<file path="src/rtl/arc4_pkg.sv">
// Shared ARC4 definitions: memory geometry and the PRGA state encoding.
package arc4_pkg;

    localparam int         MEM_DEPTH = 256;
    localparam logic [7:0] LEN_ADDR  = 8'd0;

    typedef enum logic [3:0] {
        ST_IDLE    = 4'd0,
        ST_RD_LEN  = 4'd1,
        ST_GET_LEN = 4'd2,
        ST_WR_LEN  = 4'd3,
        ST_RD_I    = 4'd4,
        ST_GET_I   = 4'd5,
        ST_RD_J    = 4'd6,
        ST_GET_J   = 4'd7,
        ST_WR_I    = 4'd8,
        ST_WR_J    = 4'd9,
        ST_RD_PAD  = 4'd10,
        ST_GET_PAD = 4'd11,
        ST_WR_PT   = 4'd12
    } prga_state_t;

endpackage

</file>
<file path="src/rtl/prga.sv">
// ARC4 pseudo-random generation stage: decrypts a length-prefixed message
// from CT memory into PT memory using the S-box left behind by KSA.
//
// state   | meaning
// --------+------------------------------------------------------
// IDLE    | rdy=1, waiting for en
// RD_LEN  | address ct[0]
// GET_LEN | capture message length L
// WR_LEN  | write pt[0]=L, k=1; done here when L=0
// RD_I    | i=i+1, address S[i]
// GET_I   | capture si, j=j+si
// RD_J    | address S[j]
// GET_J   | capture sj
// WR_I    | S[i]=sj
// WR_J    | S[j]=si, address ct[k]
// RD_PAD  | capture c, address S[si+sj]
// GET_PAD | capture pad
// WR_PT   | pt[k]=pad^c; next byte or IDLE when k==L
module prga
    import arc4_pkg::*;
#(
    parameter int ADDR_W = 8
) (
    input  logic              clk,
    input  logic              rst_n,
    input  logic              en,
    output logic              rdy,
    output logic [ADDR_W-1:0] s_addr,
    input  logic [7:0]        s_rddata,
    output logic [7:0]        s_wrdata,
    output logic              s_wren,
    output logic [ADDR_W-1:0] ct_addr,
    input  logic [7:0]        ct_rddata,
    output logic [ADDR_W-1:0] pt_addr,
    input  logic [7:0]        pt_rddata,
    output logic [7:0]        pt_wrdata,
    output logic              pt_wren
);

    prga_state_t       state, state_nx;
    logic [ADDR_W-1:0] i, j, k, len;
    logic [7:0]        si, sj, c, pad;

    // PT read port exists only to keep all memory ports alike
    logic unused_pt;
    assign unused_pt = ^pt_rddata;

    // State register
    always_ff @(posedge clk or negedge rst_n) begin
        if (!rst_n) state <= ST_IDLE;
        else        state <= state_nx;
    end

    // Next-state logic
    always_comb begin
        state_nx = state;
        case (state)
            ST_IDLE:    if (en) state_nx = ST_RD_LEN;
            ST_RD_LEN:  state_nx = ST_GET_LEN;
            ST_GET_LEN: state_nx = ST_WR_LEN;
            ST_WR_LEN:  state_nx = (len == '0) ? ST_IDLE : ST_RD_I;
            ST_RD_I:    state_nx = ST_GET_I;
            ST_GET_I:   state_nx = ST_RD_J;
            ST_RD_J:    state_nx = ST_GET_J;
            ST_GET_J:   state_nx = ST_WR_I;
            ST_WR_I:    state_nx = ST_WR_J;
            ST_WR_J:    state_nx = ST_RD_PAD;
            ST_RD_PAD:  state_nx = ST_GET_PAD;
            ST_GET_PAD: state_nx = ST_WR_PT;
            ST_WR_PT:   state_nx = (k == len) ? ST_IDLE : ST_RD_I;
            default:    state_nx = ST_IDLE;
        endcase
    end

    // Memory port drive; everything idles at zero so reset leaves the ports quiet
    always_comb begin
        rdy       = 1'b0;
        s_addr    = '0;
        s_wrdata  = 8'd0;
        s_wren    = 1'b0;
        ct_addr   = '0;
        pt_addr   = '0;
        pt_wrdata = 8'd0;
        pt_wren   = 1'b0;
        case (state)
            ST_IDLE:   rdy = 1'b1;
            ST_RD_LEN: ct_addr = ADDR_W'(LEN_ADDR);
            ST_WR_LEN: begin
                pt_addr   = ADDR_W'(LEN_ADDR);
                pt_wrdata = 8'(len);
                pt_wren   = 1'b1;
            end
            ST_RD_I:   s_addr = i + 1'b1;
            ST_RD_J:   s_addr = j;
            ST_WR_I: begin
                s_addr   = i;
                s_wrdata = sj;
                s_wren   = 1'b1;
            end
            ST_WR_J: begin
                s_addr   = j;
                s_wrdata = si;
                s_wren   = 1'b1;
                ct_addr  = k;
            end
            ST_RD_PAD: s_addr = ADDR_W'(8'(si + sj));
            ST_WR_PT: begin
                pt_addr   = k;
                pt_wrdata = pad ^ c;
                pt_wren   = 1'b1;
            end
            default: ;
        endcase
    end

    // Datapath registers; i/j restart at zero for every message
    always_ff @(posedge clk or negedge rst_n) begin
        if (!rst_n) begin
            i   <= '0;
            j   <= '0;
            k   <= '0;
            len <= '0;
            si  <= 8'd0;
            sj  <= 8'd0;
            c   <= 8'd0;
            pad <= 8'd0;
        end else begin
            case (state)
                ST_IDLE: if (en) begin
                    i <= '0;
                    j <= '0;
                end
                ST_GET_LEN: len <= ADDR_W'(ct_rddata);
                ST_WR_LEN:  k   <= ADDR_W'(1);
                ST_RD_I:    i   <= i + 1'b1;
                ST_GET_I: begin
                    si <= s_rddata;
                    j  <= j + ADDR_W'(s_rddata);
                end
                ST_GET_J:   sj  <= s_rddata;
                ST_RD_PAD:  c   <= ct_rddata;
                ST_GET_PAD: pad <= s_rddata;
                ST_WR_PT:   if (k != len) k <= k + 1'b1;
                default: ;
            endcase
        end
    end

endmodule

</file>
<file path="config.mk">
export PLATFORM = asap7
export DESIGN_NAME = prga
export DESIGN_NICKNAME = d
export VERILOG_FILES = /design/src/rtl/arc4_pkg.sv /design/src/rtl/prga.sv
export SDC_FILE = /design/constraint.sdc
export NUM_CORES = 1
export LEC_CHECK = 0
export BUFFER_PORTS_ARGS = -buffer_cell BUFx2_ASAP7_75t_R
export CAP_MARGIN = 20
export CORE_MARGIN = 2.5
export CORE_UTILIZATION = 35
export CORNER = TC
export DETAILED_ROUTE_END_ITERATION = 7
export HOLD_SLACK_MARGIN = 6.0
export PLACE_DENSITY_LB_ADDON = 0.05
export SETUP_SLACK_MARGIN = 50.0
export SLEW_MARGIN = 20
export SYNTH_ARGS = -nofsm -noshare
export SYNTH_HDL_FRONTEND = slang
export SYNTH_SLANG_ARGS = --single-unit
</file>
<file path="constraint.sdc">
# times in ps, capacitances in fF
create_clock -name clk -period 430 [get_ports clk]
set_input_delay 21.5 -clock clk [delete_from_list [all_inputs] [get_ports clk]]
set_output_delay 21.5 -clock clk [all_outputs]
set_load 1 [all_outputs]
</file>
---- Yosys cells after proc, flatten, opt, wreduce, memory -nomap -nowiden ----
Cells that the tools add are included.
operators by class
  divide/modulo/power cells ............... 0
  multiplexer cells ....................... 17
  equal/unequal tests ..................... 16
  shifts and indexed selects .............. 0
  bitwise logic cells ..................... 1
  reduce and logical (&&, ||, !) cells .... 11
  magnitude comparators ................... 0
  $add $sub $neg .......................... 4
  $mul .................................... 0
operator list
  cell                   count
  $pmux W8 S2            5
  $pmux W4 S13           1
  $mux W8                4
  $pmux W8 S4            1
  $eq A4 B4 Y1 const B   5
  $add A8 B1 Y8 const B  2
  $add A8 B8 Y8          2
  $eq A4 B3 Y1 const B   4
  $eq A4 B2 Y1 const B   2
  $eq A8 B8 Y1           1
  $logic_not A8 Y1       1
  $ne A8 B8 Y1           1
  $xor A8 B8 Y8          1
  $mux W3                2
  $reduce_and A2 Y1      3
  $reduce_bool A2 Y1     3
  $reduce_or A2 Y1       3
  $eq A4 B1 Y1 const B   1
  $logic_not A4 Y1       1
  $mux W4                1
  $ne A2 B2 Y1 const B   2
  $mux W1                3
storage, ports and cells
  output and inout bits ................... 43
  ROM bits ................................ 0
  memories ................................ 0
  word-level logic and storage cells ...... 58
  bits in registers ....................... 68
  bits in latches ......................... 0
  bits in writable memories ............... 0
  input bits .............................. 27

---- Depth between registers and ports, before layout ----
Gate-level depths: netlist of run 1.
  word-level depth ........................ 3
  depth in mapped cells ................... 10
  mapped depth without buffers ............ 10

---- Worst setup path before layout of run 1 ----
OpenSTA, ideal clock, no wires.
  path kind ............................... reg2reg
  start point ............................. register j[0]
  end point ............................... register j[5]
  arrival ................................. 315.3 ps
  period minus slack after synthesis ...... 342.0 ps
  path buffers ............................ 0
  cell stages (with the launch flop) ...... 11
  library setup time ...................... 26.7 ps
  data required time ...................... 403.3 ps
  slack ................................... 88.0 ps
  cells stage by stage .................... DFFASRHQNx1 > INVx1 > NAND2x1 > FAx1 > FAx1 > INVx1 > MAJx2 > MAJx2 > XNOR2x2 > OA211x2 > AOI21x1
between the ends
  cells in the longest elaborated chain, start to end .. 2
ends and longest elaborated chain
  element                 line         text
  start, declared         prga.sv:41   logic [ADDR_W-1:0] i, j, k, len;
  start signal, assigned  prga.sv:138  j <= j + ADDR_W'(s_rddata);
  $add A8 B8 Y8           prga.sv:138
  $pmux W8 S2             prga.sv:128  case (state)
Every way passes these cells.
A chain may end at the register's enable or synchronous reset.

---- Worst setup path in the final report of run 1 ----
  start point ............................. register si[0]
  end point ............................... output port s_addr[6]
between the ends
  cells in the longest elaborated chain, start to end .. 2
ends and longest elaborated chain
  element                 line         text
  start, declared         prga.sv:42   logic [7:0] si, sj, c, pad;
  start signal, assigned  prga.sv:137  si <= s_rddata;
  $add A8 B8 Y8           prga.sv:106  ST_RD_PAD: s_addr = ADDR_W'(8'(si + sj));
  $pmux W8 S4             prga.sv:85   case (state)
  end, declared           prga.sv:28   output logic [ADDR_W-1:0] s_addr,
Every way passes these cells.

==> impl_metrics.ini, run 1 <==
[sta]
setup_tns_ps = 0
hold_viol = 0
rsz0062_at_grt = yes
fin_crit_ps = 405.6
fmax_mhz = 2466
finalCritPeriodShare_pct = 94.32
relSlewSlack_pct = 36.43
setup_viol = 0
max_slew.worst_pin.slew_ps = 203.4
fin_skew_ps = 4.002
final_max_slew_viol_count = 0

[floorplan]
coreArea_um2 = 185.9
ios = 70
dieArea_um2 = 354.0
die_w_um = 18.82
die_h_um = 18.82
rows = 50
initial_core_util_pct = 35.94

[worst_hold_path]
min-delay-path-class = in -> async

[power_and_ir_drop]
p_int_mw = 0.6678
p_clk_share_pct = 11.7
finalPower_mw = 1.134
ir_worst_vdd_mv = 3.085
p_per_area_nw_per_um2 = 13940
leakage_nw = 60.73
p_seq_share_pct = 32.4
p_sw_share_pct = 41.12
p_switching_mw = 0.4664
pwr-share-comb_pct = 55.9

[setup_path]
timing.rr.end = j[7]
crit_end = s_addr[6]
cp-startpoint = si[0]
r2r_slack_ps = 71
reg2reg_from = j[0]
cp.required_ps = 409
arrival_ps = 384
path_class = reg -> out
endpoint_kind = output port
reg2regPathDepth = 10
worstSetupStartpointType = register
cp_max_fo = 2

[logic_synthesis]
synthDistinctLibCells = 32
postSynth.asyncResetShare_pct = 100.0
synth_top_area_cell = DFFASRHQNx1
ys_seq_area_share_pct = 38.59
synth_area_um2 = 66.81
synth_commonest_cells = DFFASRHQNx1 (68), AO21x1 (60), NOR2x1 (53)
ys_ff_latch = 68
synth_most_common_cell = DFFASRHQNx1
syn_inst = 482
syn_area_per_cell_um2 = 0.1386
synth.area.top_cells = DFFASRHQNx1 (39%), AO21x1 (7.9%), XNOR2x2 (7.0%), NOR2x1 (6.9%), NAND2x1 (4.1%)
synth_top_area_share_pct = 38.59
yosys_warnings = 1
synthFlopType = DFFASRHQNx1

[grt]
gr-usage-all-layers_pct = 5.545
grt_pass1_wl_um = 2525
gr-total-overflow = 0
grt_pass1_vias = 4543
grt_max_degree = 45

[cts]
cts.root.buffer_cell = BUFx4
path_clk_slew_ps = 26
clock_latency_ps = 65
tritoncts = built
cts_max_level = 3
cts_num_sinks = 68
clockBufferDepth = 2
cts_inserted_buffers = 9

[cells_and_area]
finish.utilization_pct = 43.76
fillers = 1001
nets = 682
synthToLayoutAreaGrowth_pct = 21.78
n_antenna_cell = 0
layout-drive-gt1-share_pct = 39.73

[status]
status = completed

[routing]
vias_per_cell = 6.431
routed_wl_um = 1630
drc_errors = 0
wl_per_cell_um = 2.153
vias = 4868
ant_nets = 0
drt-pass1-iter-count = 4
drtIter0Drc = 76

[place]
place_congestion = 0.5582
dpl.hpwl_um = 1182
portBuffers = 61

[run]
cap_violations = 0
## worst max-delay path, stage by stage, from the launching register on
cell and delay, ps:
DFFASRHQNx1 65, OR2x2 33, INVx2 12, FAx1 26, MAJx2 36, MAJx2 30
MAJx2 30, OAI21x1 14, XNOR2x2 39, OAI21x1 13, BUFx3 21
## stage by stage
step	cells	setup slack [ps]	cell area, um2	hold slack, ps
4_1_cts	749	21.48	80.61	6.135
3_5_place_dp	683	69.70	74.98	48.13
5_1_grt	757	9.835	81.36	6.489
6_report	757	24.44	81.36	7.779
3_3_place_gp	683	74.11	74.98	47.90
2_1_floorplan	549	88.01	69.74	0.3373
## routing by layer
layer | share of wire, % | track usage, % | vias to the layer above | routed length, um
M6 | 0 | 0 | 0 | 0
M2 | 42 | 12.29 | 2744 | 681
M7 | 0 | 0 | - | 0
M1 | - | - | 1887 | -
M4 | 5.9 | 1.881 | 49 | 96
M3 | 49 | 11.00 | 188 | 799
M5 | 3.2 | 1.765 | 0 | 52
## registers in the layout (all words and copies together), names as in the netlist
signal,count
k,8
len,8
pad,8
i,8
si,8
sj,8
j,8
c,8
state,4
## cell families (layout without fill, tap and decap cells)
family	Yosys count	after routing	share of synthesized area, %
adder cells (fa/ha/maj)	17	17	3.667
buffers and inverters	77	185	7.180
other	1	68	0.06547
XOR/XNOR	37	37	8.904
AO/OA/AOI/OAI	136	136	21.67
flip-flops	68	68	38.59
AND/OR/NAND/NOR	146	146	19.93
## power groups by stage
stage | clock network (mW) | logic [mW] | registers [mW]
2_1_floorplan | 0 | 0.542 | 0.351
3_3_place_gp | 0 | 0.580 | 0.388
3_5_place_dp | 0 | 0.582 | 0.388
4_1_cts | 0.136 | 0.623 | 0.369
5_1_grt | 0.141 | 0.667 | 0.376
6_report | 0.133 | 0.634 | 0.368
## cell usage in the layout, fill, tap and decap left out, types with 4 or more instances in the layout
cell         netlist  final
AND2x2            12     12
AND2x4             4      4
AND3x1             8      8
AND4x1             7      7
AO21x1            60     60
AO221x1            6      6
BUFx2             25     96
BUFx3              9     30
BUFx4              0      9
DFFASRHQNx1       68     68
INVx1             40     37
MAJx2             14     14
NAND2x1           31     31
NOR2x1            53     53
OA211x2           17     17
OA21x2            17     17
OAI21x1           17     17
OAI22x1           10     10
OR2x2              7      7
OR3x1             14     13
OR4x1              8      7
TIEHIx1            1     68
XNOR2x2           29     29
XOR2x2             7      7
## layout make-up
type	instances	area [um2]	area share, %
multi-input cells	336	36.22	44.52
flip-flops and latches	68	25.78	31.68
repair buffers	129	10.00	12.29
tie cells	68	2.974	3.656
well taps	100	2.916	3.584
inverters	40	1.793	2.204
clock buffers	10	1.094	1.344
clock inverters	6	0.5832	0.7168
## worst min path at each step
| stage | to | cells after the start |
|---|---|---|
| 3_3_place_gp | len[3] | 2 |
| 6_report | i[6] | 2 |
| 3_5_place_dp | len[5] | 2 |
| 2_1_floorplan | c[0] | 0 |
| 5_1_grt | c[7] | 4 |
| 4_1_cts | c[6] | 4 |
## what timing repair did
item,CTS,global route
endpoints found under the hold margin,86,1
setup endpoints to repair,16,11
hold buffers,37,1
resized for setup,7,3
setup buffers,13,7
pin swaps,7,8
(Power assumes the default switching activity.)
==> run 2, diff against run 1 <==
Settings changed: CTS_BUF_LIST from default to BUFx2_ASAP7_75t_R BUFx4_ASAP7_75t_R BUFx8_ASAP7_75t_R.
Clock period 430 ps to 330 ps, I/O delays scaled along.
==> run 2 against run 1 <==
- the flow now finishes with violations (setup timing)
- worst hold slack improved by 3.6 ps
- critical path type unchanged
- sequential cell count unchanged
- largest cell class unchanged
- non-clock buffer count rose by 81
- clock-buffer cell count grew 1
- total power grew 49%
- first-iteration DRC count rose by 39%
- sequential power grew 26%
- cell area up 14%
- combinational power rose by 67%
- critical path depth did not move
==> impl_metrics.ini, run 2 (synthesis gave the netlist of run 1 again) <==
[setup_path]
max_stage_delay_ps = 63
path_delay_family = adder cells
cp-startpoint = si[0]
worstSetupStartpointType = register
endpoint_kind = output port
cp_max_fo = 2
path_class = reg -> out
cp.required_ps = 314
cpMostUsedCell = MAJx2
critPathBufInv = 2
crit_chain = OR2x2 -> INVx2 -> FAx1 -> MAJx2 -> MAJx2 -> MAJx2 -> OAI21x1 -> XNOR2x2 -> OAI21x1 -> BUFx3
arrival_ps = 374
reg2reg_from = state[3]
cp_slowest_cell = DFFASRHQNx1

[sta]
rsz0062_at_grt = yes
setup_ws_ps = -60.49
setup_tns_ps = -376.1
relSlewSlack_pct = 61.33
fin_crit_ps = 390.5
fin_skew_ps = 3.563
hold_viol = 0
final_max_slew_viol_count = 0
finalCritPeriodShare_pct = 118.3
max_slew.worst_pin.slew_ps = 123.8
fmax_mhz = 2561
setup_viol = 22
hold_slack_ps = 11.35

[grt]
grt_max_degree = 44
gr-total-overflow = 0
grt_pass1_vias = 4947
gr-usage-all-layers_pct = 6.004
grt_pass1_wl_um = 2739

[floorplan]
rows = 50
die_w_um = 18.82
die_h_um = 18.82
initial_core_util_pct = 35.94
dieArea_um2 = 354.0
ios = 70
coreArea_um2 = 185.9

[routing]
vias = 5467
ant_nets = 0
vias_per_cell = 6.516
routed_wl_um = 1865
drt-pass1-iter-count = 4
drc_errors = 0
m3_wirelength_um = 939
m4_length_um = 123
wl_per_cell_um = 2.223
drtIter0Drc = 106
m2_length_um = 752

[cells_and_area]
n_antenna_cell = 0
finish.utilization_pct = 49.87
instances_no_fill = 839
fillers = 1050
final_common_cell = BUFx3
nets = 764
layout-drive-gt1-share_pct = 50.47
final_area_um2 = 92.71
synthToLayoutAreaGrowth_pct = 38.78
final_cell_mix = BUFx3 (103), BUFx2 (76), DFFASRHQNx1 (68), TIEHIx1 (68), AO21x1 (58)

[power_and_ir_drop]
finalPower_mw = 1.691
leakage_nw = 82.27
p_per_area_nw_per_um2 = 18240
ir_worst_vdd_mv = 4.022

[place]
portBuffers = 61
placed_area_um2 = 77.43
dpl_worst_slack_ps = -0.9706
place_congestion = 0.5440
dp_cells = 710
dpl.hpwl_um = 1258

[cts]
clockBufferDepth = 2
cts_num_sinks = 68
tritoncts = built
cts_max_level = 3
path_clk_slew_ps = 24
clock_latency_ps = 64
cts.root.buffer_cell = BUFx4
cts_inserted_buffers = 9

[status]
status = finished with violations
violations = setup timing

[worst_hold_path]
hold_start = s_rddata[5]
min-delay-path-class = in -> reg

[run]
cap_violations = 0
[run 2: cell count changes in the layout (fill, tap and decap cells not counted), moves of 3 or more]
cell     before  now
NAND2x1      31   28
AND4x2        0    3
NOR2x1       53   36
BUFx6f        1   26
BUFx2        96   76
NAND2x2       0    3
AND4x1        7    4
NOR2x2        0   18
BUFx3        30  103
BUFx12f       0    3
AND2x4        4   12
AND2x2       12    4
[run 2: power breakdown]
group / total [mW] / switching (mW) / leakage, nW / internal (mW)
registers: 0.462 / 0.112 / 11.0 / 0.350
logic: 1.06 / 0.458 / 69.4 / 0.604
clock network: 0.168 / 0.0978 / 1.89 / 0.0697
[run 2: tightest hold or removal path: stages]
cell and delay (ps):
BUFx2 15, BUFx2 22, AND2x4 21, AO21x1 17
[run 2: worst paths after layout]
path,endpoint,slack (ps),cells after the start
hold reg to reg,i[5],59,1
setup reg to reg,j[7],-9,10
min in group asynchronous,i[1],16,5
hold / removal,si[5],11,4
max in group asynchronous,len[2],261,5
setup / recovery,s_addr[6],-60,10
[run 2: timing repair]
item	in CTS	in global routing
resized for setup	101	38
endpoints found under the hold margin	70	1
setup buffers	27	22
cloned	4	5
pin swaps	31	22
hold buffers	54	1
endpoints found under the setup margin	59	77
[run 2: layout make-up]
cell class / count / area (um2) / area share [%]
Timing Repair Buffer: 210 / 19.48 / 21.01
Clock buffer: 11 / 1.166 / 1.258
Sequential cell: 68 / 25.78 / 27.80
Clock inverter: 5 / 0.4374 / 0.4718
Multi-Input combinational cell: 337 / 38.11 / 41.11
Tie cell: 68 / 2.974 / 3.208
Tap cell: 100 / 2.916 / 3.145
Inverter: 40 / 1.852 / 1.997
[run 2: metal layers]
metal	GRT usage [%]	share of wire, %	vias to the layer above
M7	0	0	-
M5	1.720	2.7	0
M6	0	0	0
M4	1.643	6.6	37
M1	-	-	2052
M3	12.29	50	249
M2	13.38	40	3129
==> run 3, diff against run 2 <==
Settings changed: SETUP_SLACK_MARGIN 50.0 to default.
==> run 3 against run 2 <==
- the flow still finishes with violations (setup timing)
- via count shrank 4.3%
- register-to-register slack gained 13 ps
- global-route usage shrank 0.16 points
- non-clock buffer count shrank 26
- worst setup slack gained 6.8 ps
- critical path depth is the same
- clock-buffer cell count shrank 1
- cell area shrank 6.7%
- clock power grew 4%
- sequential cell count is the same
==> impl_metrics.ini, run 3 (synthesis gave the netlist of run 1 again) <==
[status]
status = finished with violations
violations = setup timing

[cts]
cts_inserted_buffers = 9
clock_latency_ps = 65
cts_max_level = 3
path_clk_slew_ps = 26
cts_num_sinks = 68
cts.root.buffer_cell = BUFx4
tritoncts = built
clockBufferDepth = 2

[setup_path]
critPathBufInv = 2
reg2regPathDepth = 10
path_class = reg -> out
cp_slowest_cell = DFFASRHQNx1
reg2reg_from = j[0]
crit_chain = OR2x2 -> INVx2 -> FAx1 -> MAJx2 -> MAJx2 -> MAJx2 -> OAI21x1 -> XNOR2x2 -> OAI21x1 -> BUFx3
r2r_slack_ps = 3
worstSetupStartpointType = register
endpoint_kind = output port
arrival_ps = 367
path_delay_family = adder cells
timing.rr.end = j[7]
max_stage_delay_ps = 63
cp_max_fo = 2
cp.required_ps = 314
cpMostUsedCell = MAJx2
worstSetupPathDepth = 10

[grt]
gr-usage-all-layers_pct = 5.840
grt_max_degree = 46
gr-total-overflow = 0
grt_pass1_wl_um = 2645
grt_pass1_vias = 4806

[cells_and_area]
synthToLayoutAreaGrowth_pct = 29.55
final_common_cell = BUFx2
final_cell_mix = BUFx2 (109), DFFASRHQNx1 (68), TIEHIx1 (68)
layout-drive-gt1-share_pct = 44.94
finish.utilization_pct = 46.56
nets = 737
fillers = 1052
n_antenna_cell = 0

[sta]
fin_crit_ps = 383.7
fin_skew_ps = 4.980
rsz0062_at_grt = yes
final_max_slew_viol_count = 0
setup_ws_ps = -53.73
finalCritPeriodShare_pct = 116.3
relSlewSlack_pct = 64.35
max_slew.worst_pin.slew_ps = 114.1
hold_viol = 0
fmax_mhz = 2606
setup_viol = 7

[floorplan]
ios = 70
dieArea_um2 = 354.0
die_w_um = 18.82
coreArea_um2 = 185.9
die_h_um = 18.82
initial_core_util_pct = 35.94
rows = 50

[power_and_ir_drop]
leakage_nw = 69.55
p_per_area_nw_per_um2 = 18320
ir_worst_vdd_mv = 3.580

[routing]
vias = 5231
drc_errors = 0
drtIter0Drc = 77
vias_per_cell = 6.442
wl_per_cell_um = 2.150
routed_wl_um = 1746
drt-pass1-iter-count = 4
ant_nets = 0

[place]
place_congestion = 0.5557
dpl_worst_slack_ps = -0.02937
dpl.hpwl_um = 1247
portBuffers = 61

[worst_hold_path]
min-delay-path-class = in -> reg
min_to = j[2]
hold_start = en
min_delay_path_depth = 4

[run]
cap_violations = 0
[run 3: changes by cell type in the layout (fill, tap and decap cells not counted), sizes merged]
| cell | previous run | this run |
|---|---|---|
| BUF | 221 | 194 |
| INV | 45 | 46 |
| NOR2 | 54 | 53 |
[run 3: how the worst max path moves through the flow]
stage               start        end
finish              si[0]  s_addr[6]
global route        sj[0]  s_addr[6]
CTS                 sj[0]  s_addr[6]
detailed placement   j[0]       j[5]
global placement     j[0]       j[5]
floorplan            j[0]       j[5]
[run 3: what timing repair did]
action,4_1_cts,5_1_grt
endpoints found under the setup margin,18,27
hold buffers,55,0
cloned,2,1
setup buffers,19,7
pin swaps,21,15
resized for setup,23,6
hold endpoints to repair,68,0
[run 3: area by class of cell]
class,count,area [um2],area share [%]
multi-input cells,336,36.35,42.00
flip-flops and latches,68,25.78,29.78
repair buffers,184,15.02,17.35
tie cells,68,2.974,3.437
well taps,100,2.916,3.369
inverters,40,1.837,2.123
clock buffers,10,1.094,1.263
clock inverters,6,0.5832,0.6739
[run 3: through the flow]
stage	total power [mW]	cells	setup TNS (ps)	hold WS, ps	cell area [um2]
2_1_floorplan	1.164	549	-12.73	-4.663	69.74
5_1_grt	1.647	812	-303.4	7.855	86.55
4_1_cts	1.574	804	-216.5	7.008	85.66
6_report	1.585	812	-194.1	10.94	86.55
3_3_place_gp	1.302	712	0	37.66	77.58
3_5_place_dp	1.306	712	-0.02937	38.04	77.58
[run 3: power breakdown]
part	total, mW	internal [mW]	leakage (nW)	switching [mW]
Sequential	0.460	0.354	11.0	0.106
Clock	0.174	0.0697	2.03	0.104
Combinational	0.951	0.524	56.5	0.427
Total	1.59	0.947	69.5	0.638
[run 3: worst register-to-register path: stages, from the launching register on]
cell,delay [ps]
DFFASRHQNx1,64
INVx1,15
NAND2x1,13
FAx1,35
FAx1,35
INVx1,15
MAJx2,25
AO221x1,31
AO21x1,25
AND4x1,31
AO221x1,21
[run 3: layer usage]
layer	wire [um]	GRT usage (%)	up-vias	share of wire, %
M2	759	13.68	2964	43
M6	0	0	0	0
M5	60	1.887	0	3.4
M3	810	11.06	219	46
M7	0	0	-	0
M1	-	-	1997	-
M4	115	1.827	51	6.6
